### config.mk
export PLATFORM = ihp-sg13g2
export DESIGN_NAME = rr_mux_n
export DESIGN_NICKNAME = d
export VERILOG_FILES = /design/src/rtl/mux_pkg.sv /design/src/rtl/rr_pick.sv /design/src/rtl/rr_mux_n.sv
export SDC_FILE = /design/constraint.sdc
export NUM_CORES = 1
export LEC_CHECK = 0
export BUFFER_PORTS_ARGS = -buffer_cell sg13g2_buf_2
export CORE_AREA = 20 20 83 86
export CTS_BUF_LIST = sg13g2_buf_4 sg13g2_buf_8 sg13g2_buf_16
export DETAILED_ROUTE_END_ITERATION = 6
export DIE_AREA = 0 0 103 106
export PLACE_DENSITY_LB_ADDON = 0.05
export SLEW_MARGIN = 40
export SYNTH_ARGS = -nofsm -noshare
export SYNTH_HDL_FRONTEND = slang
export SYNTH_SLANG_ARGS = --single-unit
### constraint.sdc
create_clock -name clk -period 2.95 [get_ports clk]
set_input_delay 0.59 -clock clk [delete_from_list [all_inputs] [get_ports clk]]
set_output_delay 0.59 -clock clk [all_outputs]
set_load 0.005 [all_outputs]
### src/rtl/mux_pkg.sv
// Shared constants and helpers for the rr_mux_n stream multiplexer.
// Mode encodings and round-robin pointer arithmetic.
package mux_pkg;

  localparam logic MODE_RR    = 1'b0;
  localparam logic MODE_FIXED = 1'b1;

  function automatic int unsigned ptr_inc(
    input int unsigned g,
    input int unsigned ch
  );
    return (g == ch - 32'd1) ? 32'd0 : g + 32'd1;
  endfunction

  function automatic int unsigned idx_add(
    input int unsigned a,
    input int unsigned b,
    input int unsigned ch
  );
    int unsigned s;
    s = a + b;
    if (s >= ch) s = s - ch;
    return s;
  endfunction

endpackage

### src/rtl/rr_pick.sv
// Combinational round-robin picker: rotate by ptr,
// priority-encode the lowest request, then un-rotate.
module rr_pick
  import mux_pkg::*;
#(
  parameter int CH = 4,
  parameter int SW = $clog2(CH)
) (
  input  logic [CH-1:0] req,
  input  logic [SW-1:0] ptr,
  output logic          gnt_vld,
  output logic [SW-1:0] gnt_idx
);

  logic [CH-1:0] rot;
  logic [SW-1:0] off;
  logic          vld;

  always_comb begin
    rot = '0;
    for (int i = 0; i < CH; i++) begin
      rot[i] = req[SW'(idx_add(32'(ptr), i, CH))];
    end
  end

  always_comb begin
    off = '0;
    vld = 1'b0;
    for (int i = CH - 1; i >= 0; i--) begin
      if (rot[i]) begin
        vld = 1'b1;
        off = SW'(i);
      end
    end
  end

  assign gnt_vld = vld;
  assign gnt_idx = SW'(idx_add(32'(ptr), 32'(off), CH));

endmodule

### src/rtl/rr_mux_n.sv
// Registered N-channel stream mux with round-robin or fixed select.
// One holding register on the output; input side is purely combinational.
module rr_mux_n
  import mux_pkg::*;
#(
  parameter int CH = 4,
  parameter int W  = 8,
  parameter int SW = $clog2(CH)
) (
  input  logic            clk,
  input  logic            rst_n,
  input  logic [CH*W-1:0] in_data,
  input  logic [CH-1:0]   in_valid,
  output logic [CH-1:0]   in_ready,
  input  logic            mode,
  input  logic [SW-1:0]   fix_sel,
  output logic [W-1:0]    out_data,
  output logic [SW-1:0]   out_ch,
  output logic            out_valid,
  input  logic            out_ready
);

  logic          out_valid_q, out_valid_d;
  logic [W-1:0]  out_data_q,  out_data_d;
  logic [SW-1:0] out_ch_q,    out_ch_d;
  logic [SW-1:0] ptr_q,       ptr_d;

  logic          rr_vld;
  logic [SW-1:0] rr_idx;
  logic          fix_vld;
  logic          gnt_vld;
  logic [SW-1:0] gnt_idx;
  logic          load_en;
  logic          xfer;
  logic [W-1:0]  sel_data;

  rr_pick #(
    .CH (CH),
    .SW (SW)
  ) u_pick (
    .req     (in_valid),
    .ptr     (ptr_q),
    .gnt_vld (rr_vld),
    .gnt_idx (rr_idx)
  );

  // out-of-range fix_sel matches no channel, so it grants nothing
  always_comb begin
    fix_vld = 1'b0;
    for (int k = 0; k < CH; k++) begin
      if (fix_sel == SW'(k) && in_valid[k]) fix_vld = 1'b1;
    end
  end

  always_comb begin
    gnt_vld = 1'b0;
    gnt_idx = '0;
    unique case (mode)
      MODE_RR: begin
        gnt_vld = rr_vld;
        gnt_idx = rr_idx;
      end
      MODE_FIXED: begin
        gnt_vld = fix_vld;
        gnt_idx = fix_sel;
      end
      default: ;
    endcase
  end

  assign load_en = !out_valid_q || out_ready;
  assign xfer    = load_en && gnt_vld;

  always_comb begin
    in_ready = '0;
    sel_data = '0;
    for (int k = 0; k < CH; k++) begin
      if (gnt_idx == SW'(k)) begin
        in_ready[k] = xfer;
        sel_data    = in_data[k*W +: W];
      end
    end
  end

  always_comb begin
    out_valid_d = out_valid_q;
    out_data_d  = out_data_q;
    out_ch_d    = out_ch_q;
    ptr_d       = ptr_q;
    unique case (1'b1)
      xfer: begin
        out_valid_d = 1'b1;
        out_data_d  = sel_data;
        out_ch_d    = gnt_idx;
        if (mode == MODE_RR) begin
          ptr_d = SW'(ptr_inc(32'(gnt_idx), CH));
        end
      end
      (!xfer && out_ready): begin
        out_valid_d = 1'b0;
      end
      default: ;
    endcase
  end

  always_ff @(posedge clk or negedge rst_n) begin
    if (!rst_n) begin
      out_valid_q <= 1'b0;
      out_data_q  <= '0;
      out_ch_q    <= '0;
      ptr_q       <= '0;
    end else begin
      out_valid_q <= out_valid_d;
      out_data_q  <= out_data_d;
      out_ch_q    <= out_ch_d;
      ptr_q       <= ptr_d;
    end
  end

  assign out_valid = out_valid_q;
  assign out_data  = out_data_q;
  assign out_ch    = out_ch_q;

endmodule
Word level (Yosys, flattened, before mapping) --
Index checks and enable logic that the tools add are counted.
Word-level totals: flip-flop bits (word level) 13, bits of input ports 42, output and inout port bits 15, word-level logic and storage cells 80
Operators by class: $add $sub $neg 10, order comparisons 9, equality and inequality tests 6, multiplexer cells 37, bitwise gates (word level) 1, reduce and logical (&&, ||, !) cells 13
Operators by type and width (count):
- $mux 8 | 4
- $mux 2 | 10
- $mux 1 | 16
- $ge 3x3->1 const B | 4
- $lt 2x3->1 const B | 4
- $sub 2x1->2 const B | 5
- $bmux 1 s2 | 4
- $eq 2x2->1 const B | 4
- $add 2x2->3 const B | 2
- $logic_and 1x1->1 | 6
- $eq 2x1->1 const B | 2
- $logic_not 2->1 | 2
- $pmux 1 s2 | 2
- $pmux 2 s2 | 1
- $add 2x1->3 const B | 1
- $add 2x2->3 | 1
- $ge 2x3->1 const B | 1
- $add 2x1->2 const B | 1
- $logic_not 1->1 | 2
- $reduce_and 2->1 | 1
- $reduce_bool 2->1 | 1
- $logic_or 1x1->1 | 1
- $not 1->1 | 1

Logic depth before layout (Yosys ltp) --
Gate-level depths: netlist of run 1.
word-level depth 18, gate-level depth with buffers 7, gate-level depth less buffers 6

Cells and area by module --
A second synthesis of run 1 with hierarchy kept.
Unflattened totals: cells, all modules 71, area total of the unflattened synthesis 1609.4 um^2
Modules (own cells, without submodules):
- rr_mux_n | times used 1, cells each 54, area an instance 1446.1 um^2, seq. area each 636.9 um^2
- rr_pick | times used 1, cells each 17, area an instance 163.3 um^2, seq. area each 0.0 um^2

Worst setup path before layout of run 1 --
No wires, ideal clock.
kind input port to output port, start point input port fix_sel[0], end point output port in_ready[3], arrival time 1.354 ns, data required time 2.360 ns, path slack 1.006 ns, cell stages on the path 5, buffers on the path 0, path through mux4_1 > mux2_1 > nand2_2 > nor3_1 > and2_1
Between the ends: word-level cells in the longest chain between the ends 9, elaborated cells between the ends (all ways) 17, classes of those cells eq/ne: 4; mux: 7; reduce/logical: 6
RTL lines:
- start: declaration | RTL line rr_mux_n.sv:16 | input logic [SW-1:0] fix_sel,
- $logic_not 2->1 | RTL line rr_mux_n.sv:51 | if (fix_sel == SW'(k) && in_valid[k]) fix_vld = 1'b1;
- $logic_and 1x1->1 | RTL line rr_mux_n.sv:51
- $mux 1 (4 in a row) | RTL line rr_mux_n.sv:51
- $pmux 1 s2 | RTL line rr_mux_n.sv:58 | unique case (mode)
- $logic_and 1x1->1 | RTL line rr_mux_n.sv:72 | assign xfer = load_en && gnt_vld;
- $mux 1 * | RTL line rr_mux_n.sv:78 | if (gnt_idx == SW'(k)) begin
- end: declaration | RTL line rr_mux_n.sv:14 | output logic [CH-1:0] in_ready,
Every way passes the cells marked *; elsewhere a longest branch is shown, timed or not.

Worst setup path after layout of run 1 --
start point input port in_valid[3], end point output port in_ready[0]
Between the ends: word-level cells in the longest chain between the ends 12, elaborated cells between the ends (all ways) 27, classes of those cells add/sub: 2; order compare: 1; mux: 21; reduce/logical: 3
RTL lines:
- start: declaration | RTL line rr_mux_n.sv:13 | input logic [CH-1:0] in_valid,
- $bmux 1 s2 | RTL line rr_pick.sv:22 | rot[i] = req[SW'(idx_add(32'(ptr), i, CH))];
- $mux 1 (not written as such) | RTL line rr_pick.sv:22
- $mux 2 (4 in a row) | RTL line rr_pick.sv:30 | if (rot[i]) begin
- $add 2x2->3 | RTL line mux_pkg.sv:21 | s = a + b;
- $ge 3x3->1 / $sub 2x1->2 (equally long branches) | RTL line mux_pkg.sv:22 | if (s >= ch) s = s - ch;
- $mux 2 | RTL line mux_pkg.sv:22
- $pmux 2 s2 | RTL line rr_mux_n.sv:58
- $logic_not 2->1 | RTL line rr_mux_n.sv:78
- $mux 1 * | RTL line rr_mux_n.sv:78
Every way passes the cells marked *; elsewhere a longest branch is shown, timed or not. The select of a mux whose other input is x is not followed.

==> key figures, run 1 <==
Clock tree
  • Hold buffers post-CTS: 0
  • CTS max path bufs: 2
  • CTS resizes: 0
  • Clk sink count: 13
  • CTS tree: done
  • Setup bufs post-CTS: 0
  • # H-tree levels: 1
  • TritonCTS buffer count: 3
  • Clock slew at reported path FFs: approximately 0.050 ns
  • Skew-Pair Late Insertion Delay: 0.17 ns
  • Root Driver: buf_4

Floorplanning
  • DIE AREA: 0.0109 mm²
  • Chip height: 106 µm
  • Starting Density: 53.5%
  • Die Wd: 103 µm
  • # IOs: 57
  • Core box area: around 0.0038 mm²
  • TAP cells: 0
  • Cell Rows: 16

Worst setup path
  • Crit Reg-Reg Startpoint: ptr_q[1]
  • Worst Path Required: ~2.4 ns
  • Type of origin of the critical path: input port
  • Arr. time, crit path: about 1.7 ns
  • WS Path Type: in -> out
  • Worst-path fanout max: 7
  • Setup crit end kind: output pin
  • Critical Path Source: in_valid[3]

Global routing
  • First-pass GRT wire length: between 7000 and 8000 µm
  • Largest net degree at the start of global routing: 9
  • Grt total ovfl: 0
  • Vias in the first global route: 1247
  • Antenna violations before repair: 0
  • GR Util All Layers: 6.43%

Finish
  • Share of layout cells above drive strength 1: 35.2%
  • Filler-free cell count of the finished design: 199
  • Fillers: approximately 200
  • Leading cell type in the layout, fill and taps excluded: buf_2
  • Post-layout util: between 60% and 70%
  • Seq. cell area: 637 µm²
  • Layout area overhead: 25.9%
  • Diodes inserted: 0
  • Multi-input gate area: 0.00122 mm²
  • Commonest non-fill, non-tap cells in the layout: buf_2, o21ai_1, dfrbpq_1
  • Nets: roughly 240

STA
  • Period utilization: 78.1%
  • Maximum clock rate: 434 MHz
  • Headroom to the max-slew limit: 82.0%
  • Slew Limit Fails: 0
  • Setup TNS: 0 ns
  • Final setup fails: 0
  • Tmin final: 2.31 ns
  • Max-fanout violation count: 0
  • Final Hold Viols: 0
  • Measured slew at the worst slew-check pin: 0.451 ns
  • Worst-case clock skew: about 0.0056 ns
  • RSZ-0062 raised after global routing: false

Route
  • DR WL/cell: 24.8 µm
  • Residual DRC: 0
  • WL final: 4930 µm
  • Wl on Metal2: 2800 µm
  • WL Metal4: about 16 µm
  • Metal3 wire length: around 2100 µm
  • Number of nets with antenna violations after routing: 0
  • Number of DRC markers in iteration 0: 48
  • Drt pass-1 iters: 4
  • DR vias: 1153
  • Via density: 5.79

Placement
  • PortBufs: between 50 and 60
  • DP HPWL: 4220 µm
  • Dpl cells: 195
  • Gpl congestion: 0.519

Synthesis
  • Yosys top cell area share: 31.5%
  • Synth Instances: between 100 and 150
  • Part of the Yosys area used for sequential elements: 31.5%
  • Mapped cell area: 0.00202 mm²
  • Post-synth top area cell: dfrbpq_1
  • Syn nets: 180
  • Distinct cell type count after synthesis: 29
  • Syn avg cell area: 14.6 µm²
  • Top cells by area, synth: dfrbpq_1, o21ai_1, nor4_1, nor4_2, and3_1
  • #FFs+latches synth: 13
  • Synth warn: 1

Power and ir drop
  • Overall Power: 649 µW
  • Maximum VDD drop: approximately 0.0034 V
  • Pwr dens: 255 mW/mm²
  • P_leak: just over 0.09 µW

Run
  • Max-Cap Viols: 0

Worst hold path
  • Worst hold start: out_data[4]
  • Hold Path Class: reg -> reg

Outcome
  • Status: complete, no violations
[layer usage]
| layer | up-vias | share of wire [%] | track usage, % |
|---|---|---|---|
| Metal1 | 632 | - | - |
| Metal2 | 510 | 57 | 16.9 |
| Metal3 | 11 | 43 | 9.87 |
| Metal4 | 0 | 0.32 | 0 |
| Metal5 | - | 0 | 0 |
[worst max-delay path: stages]
cell	delay, ns
buf_2	0.09
nor3_1	0.10
nor2_1	0.05
a221oi_1	0.40
nor2_1	0.24
nor3_1	0.13
buf_2	0.10
[layout make-up]
type | count | area share, %
flip-flops and latches | 13 | 25.1
clock inverters | 1 | 0.214
multi-input cells | 110 | 47.8
repair buffers | 65 | 22.6
clock buffers | 3 | 1.71
inverters | 7 | 2.64
[synth_stat cells]
| cell | number |
|---|---|
| dfrbpq_1 | 13 |
| nand2_1 | 6 |
| mux4_1 | 1 |
| and3_1 | 8 |
| a21o_1 | 7 |
| buf_2 | 3 |
| buf_4 | 4 |
| inv_1 | 6 |
| o21ai_1 | 16 |
| xnor2_1 | 1 |
| nor4_1 | 10 |
| or2_2 | 1 |
| nor2b_1 | 10 |
| inv_16 | 1 |
| mux2_1 | 3 |
| nand2b_1 | 8 |
| nand2_2 | 2 |
| a21oi_2 | 1 |
| dlygate4sd1_1 | 1 |
| a221oi_1 | 3 |
| a21oi_1 | 4 |
| mux2_2 | 1 |
| nor3_1 | 4 |
| nand3_1 | 6 |
| and2_1 | 3 |
| nor4_2 | 5 |
| or4_1 | 1 |
| nor2_1 | 8 |
| a22oi_1 | 1 |
[registers in the layout (all words and copies together), names as in the netlist]
register and cells:
out_data 8, out_valid 1, out_ch 2, ptr_q 2
[cell families (layout without fill, tap and decap cells)]
family / after synthesis / count (layout) / synth area share (%)
xor+xnor: 1 / 1 / 0.719
flops: 13 / 13 / 31.5
simple gates: 72 / 72 / 37.1
buf+inv: 15 / 76 / 8.27
mux: 5 / 5 / 5.57
compound gates: 32 / 32 / 16.8
[report_power, final]
| group | switching [µW] | internal [µW] | total [µW] |
|---|---|---|---|
| clock | 36.5 | 38.5 | 75.1 |
| sequential | 31.5 | 310 | 341 |
| combinational | 112 | 121 | 233 |
| total | 180 | 469 | 649 |
[final timing paths]
| kind | endpoint | slack [ns] | depth (start not counted) |
|---|---|---|---|
| max in group asynchronous | out_data[7] | 2.01 | 2 |
| max reg2reg | out_data[0] | 1.26 | 8 |
| min reg2reg | out_data[4] | 0.32 | 2 |
| min | out_data[4] | 0.32 | 2 |
| min in group asynchronous | out_data[2] | 0.64 | 1 |
| max | in_ready[0] | 0.64 | 7 |
[stage by stage]
stage	hold slack (ns)	worst slack, ns	instance area [µm²]
after global placement	0.298	0.732	2490
after global routing	0.327	0.524	2540
after floorplan	0.288	1.01	2020
after detailed placement	0.303	0.678	2490
final	0.316	0.645	2540
after CTS	0.317	0.678	2540
Power figures use the tool's default switching activity.
==> inputs of run 2 (changes only) <==
CORE_AREA = unset   (was 20 20 83 86)
CORE_MARGIN = 20   (was unset)
CORE_UTILIZATION = 44   (was unset)
DIE_AREA = unset   (was 0 0 103 106)
clock period = 2 ns   (was 2.95 ns; I/O delays follow)
==> run 2 against run 1 <==
Against the previous run: clock-buffer cell count unchanged; sequential power increased by 47%; worst setup slack got worse by 0.47 ns; routed wire length increased by 0.51%; largest cell class unchanged; largest power group unchanged.
==> key figures, run 2 (synthesis results as in run 1) <==
Power and ir drop
  • Maximum VDD drop: 0.00324 V (-4.6%)
  • P_leak: 0.122 µW (+33%)
  • Overall Power: 958 µW (+48%)
  • Pwr dens: 374 mW/mm² (+46%)

Worst setup path
  • R2R setup slack: 0.44 ns (-0.82 ns)
  • Setup crit end kind: output pin
  • Arr. time, crit path: 1.43 ns (-0.29 ns)
  • Crit Reg-Reg Startpoint: ptr_q[1]
  • Worst R2R End: out_data[1]
  • Type of origin of the critical path: input port
  • Worst Path Required: 1.60 ns (-0.76 ns)
  • Worst-path fanout max: 7 (unchanged)
  • WS Path Type: in -> out
  • R2R cell count: 8 (unchanged)

STA
  • Maximum clock rate: between 500 and 600 MHz
  • Headroom to the max-slew limit: 86.7% (+4.7 points)
  • Tmin final: 1.83 ns
  • Setup TNS: 0 ns (unchanged)
  • Period utilization: 91.4%
  • Max-fanout violation count: 0 (unchanged)
  • RSZ-0062 raised after global routing: false
  • Final setup fails: 0 (unchanged)
  • Final Hold Viols: 0 (unchanged)
  • Worst-case clock skew: 0.00770 ns (+0.00210 ns)
  • Slew Limit Fails: 0 (unchanged)
  • Measured slew at the worst slew-check pin: 0.332 ns (-0.118 ns)

Placement
  • PortBufs: 56 (unchanged)
  • Post-place instance area: 0.00251 mm² (+0.87%)
  • DP HPWL: 4240 µm (+0.41%)
  • Gpl congestion: 0.549 (+5.9%)

Route
  • Number of DRC markers in iteration 0: 65 (+35%)
  • WL final: 4960 µm (+0.51%)
  • Via density: 5.90 (+1.8%)
  • Wl on Metal2: 2780 µm (-0.93%)
  • Residual DRC: 0 (unchanged)
  • Drt pass-1 iters: 4 (unchanged)
  • DR vias: 1192 (+3.4%)
  • DR WL/cell: 24.5 µm (-0.99%)
  • Number of nets with antenna violations after routing: 0 (unchanged)
  • WL Metal4: 83 µm (+420%)
  • Metal3 wire length: 2100 µm (-0.71%)

Clock tree
  • Skew-Pair Late Insertion Delay: 0.18 ns (about the same)
  • CTS tree: done
  • TritonCTS buffer count: 3 (unchanged)
  • Hold buffers post-CTS: 0 (unchanged)
  • Clk sink count: 13 (unchanged)
  • # H-tree levels: 1 (unchanged)
  • Clock slew at reported path FFs: 0.05 ns (about the same)
  • CTS resizes: 0 (unchanged)
  • CTS max path bufs: 2 (unchanged)
  • Root Driver: buf_4
  • Setup bufs post-CTS: 0 (unchanged)

Floorplanning
  • # IOs: 57 (unchanged)
  • Core box area: 0.00432 mm² (+14%)
  • TAP cells: 0 (unchanged)
  • Die Wd: 108 µm (+4.6%)
  • DIE AREA: 0.0116 mm² (+6.3%)
  • Starting Density: 46.8% (-6.7 points)
  • Cell Rows: 17 (+1)
  • Chip height: 108 µm (+1.6%)

Finish
  • Final instance area: 0.00256 mm² (+0.86%)
  • Share of layout cells above drive strength 1: 34.7% (-0.52 points)
  • Layout area overhead: 27.0%
  • Nets: 245 (+1.2%)
  • Largest register FFs: 8 (unchanged)
  • Commonest non-fill, non-tap cells in the layout: buf_2, o21ai_1, dfrbpq_1
  • Post-layout util: 59.4% (-8.0 points)
  • Diodes inserted: 0 (unchanged)
  • Leading cell type in the layout, fill and taps excluded: buf_2

Global routing
  • Grt total ovfl: 0 (unchanged)
  • Vias in the first global route: 1255 (+0.64%)
  • Largest net degree at the start of global routing: 9 (unchanged)
  • First-pass GRT wire length: 7850 µm (+1.8%)
  • GR Util All Layers: 6.23% (-0.20 points)
  • Antenna violations before repair: 0 (unchanged)

Worst hold path
  • Hold Path Class: reg -> reg
  • WHS Path Cells: 1 (-1)
  • Hold EP: out_ch[1]
  • Worst hold start: out_ch[1]

Outcome
  • Status: complete, no violations

Run
  • Max-Cap Viols: 0 (unchanged)
run 2: worst max-delay path by stage:
stage                            from           to  slack (ns)
after global routing      in_valid[3]  in_ready[1]        0.02
after detailed placement   fix_sel[0]  in_ready[3]        0.17
after global placement     fix_sel[0]  in_ready[3]        0.21
after floorplan            fix_sel[0]  in_ready[3]        0.44
final                     in_valid[3]  in_ready[0]        0.17
after CTS                  fix_sel[0]  in_ready[3]        0.17
run 2: worst max-delay path, cell delays in order:
cell      delay, ns
buf_2          0.09
nor3_1         0.11
nor2_1         0.05
a221oi_1       0.31
nor2_1         0.22
nor3_1         0.13
buf_2          0.10
run 2: metal layers:
layer | GRT usage (%) | share of wire (%)
Metal5 | 0 | 0
Metal4 | 0 | 1.7
Metal3 | 9.62 | 42
Metal2 | 16.1 | 56
run 2: power by group:
part	internal [µW]	switching (µW)
Clock	56.9	57.0
Combinational	181	162
Sequential	457	43.4
Total	695	263
run 2: cell type report:
| cell class | instances | area, µm² |
|---|---|---|
| Fill cell | 250 | 1750 |
| Multi-Input combinational cell | 110 | 1220 |
| Sequential cell | 13 | 637 |
| Timing Repair Buffer | 68 | 595 |
| Inverter | 7 | 67.1 |
| Clock buffer | 3 | 43.5 |
| Clock inverter | 1 | 5.44 |
run 2: metrics by stage:
stage	hold slack (ns)	cells	setup slack (ns)
floorplan	0.288	138	0.436
global placement	0.298	198	0.210
detailed placement	0.301	198	0.173
CTS	0.317	202	0.173
global route	0.330	202	0.0207
finish	0.316	202	0.173
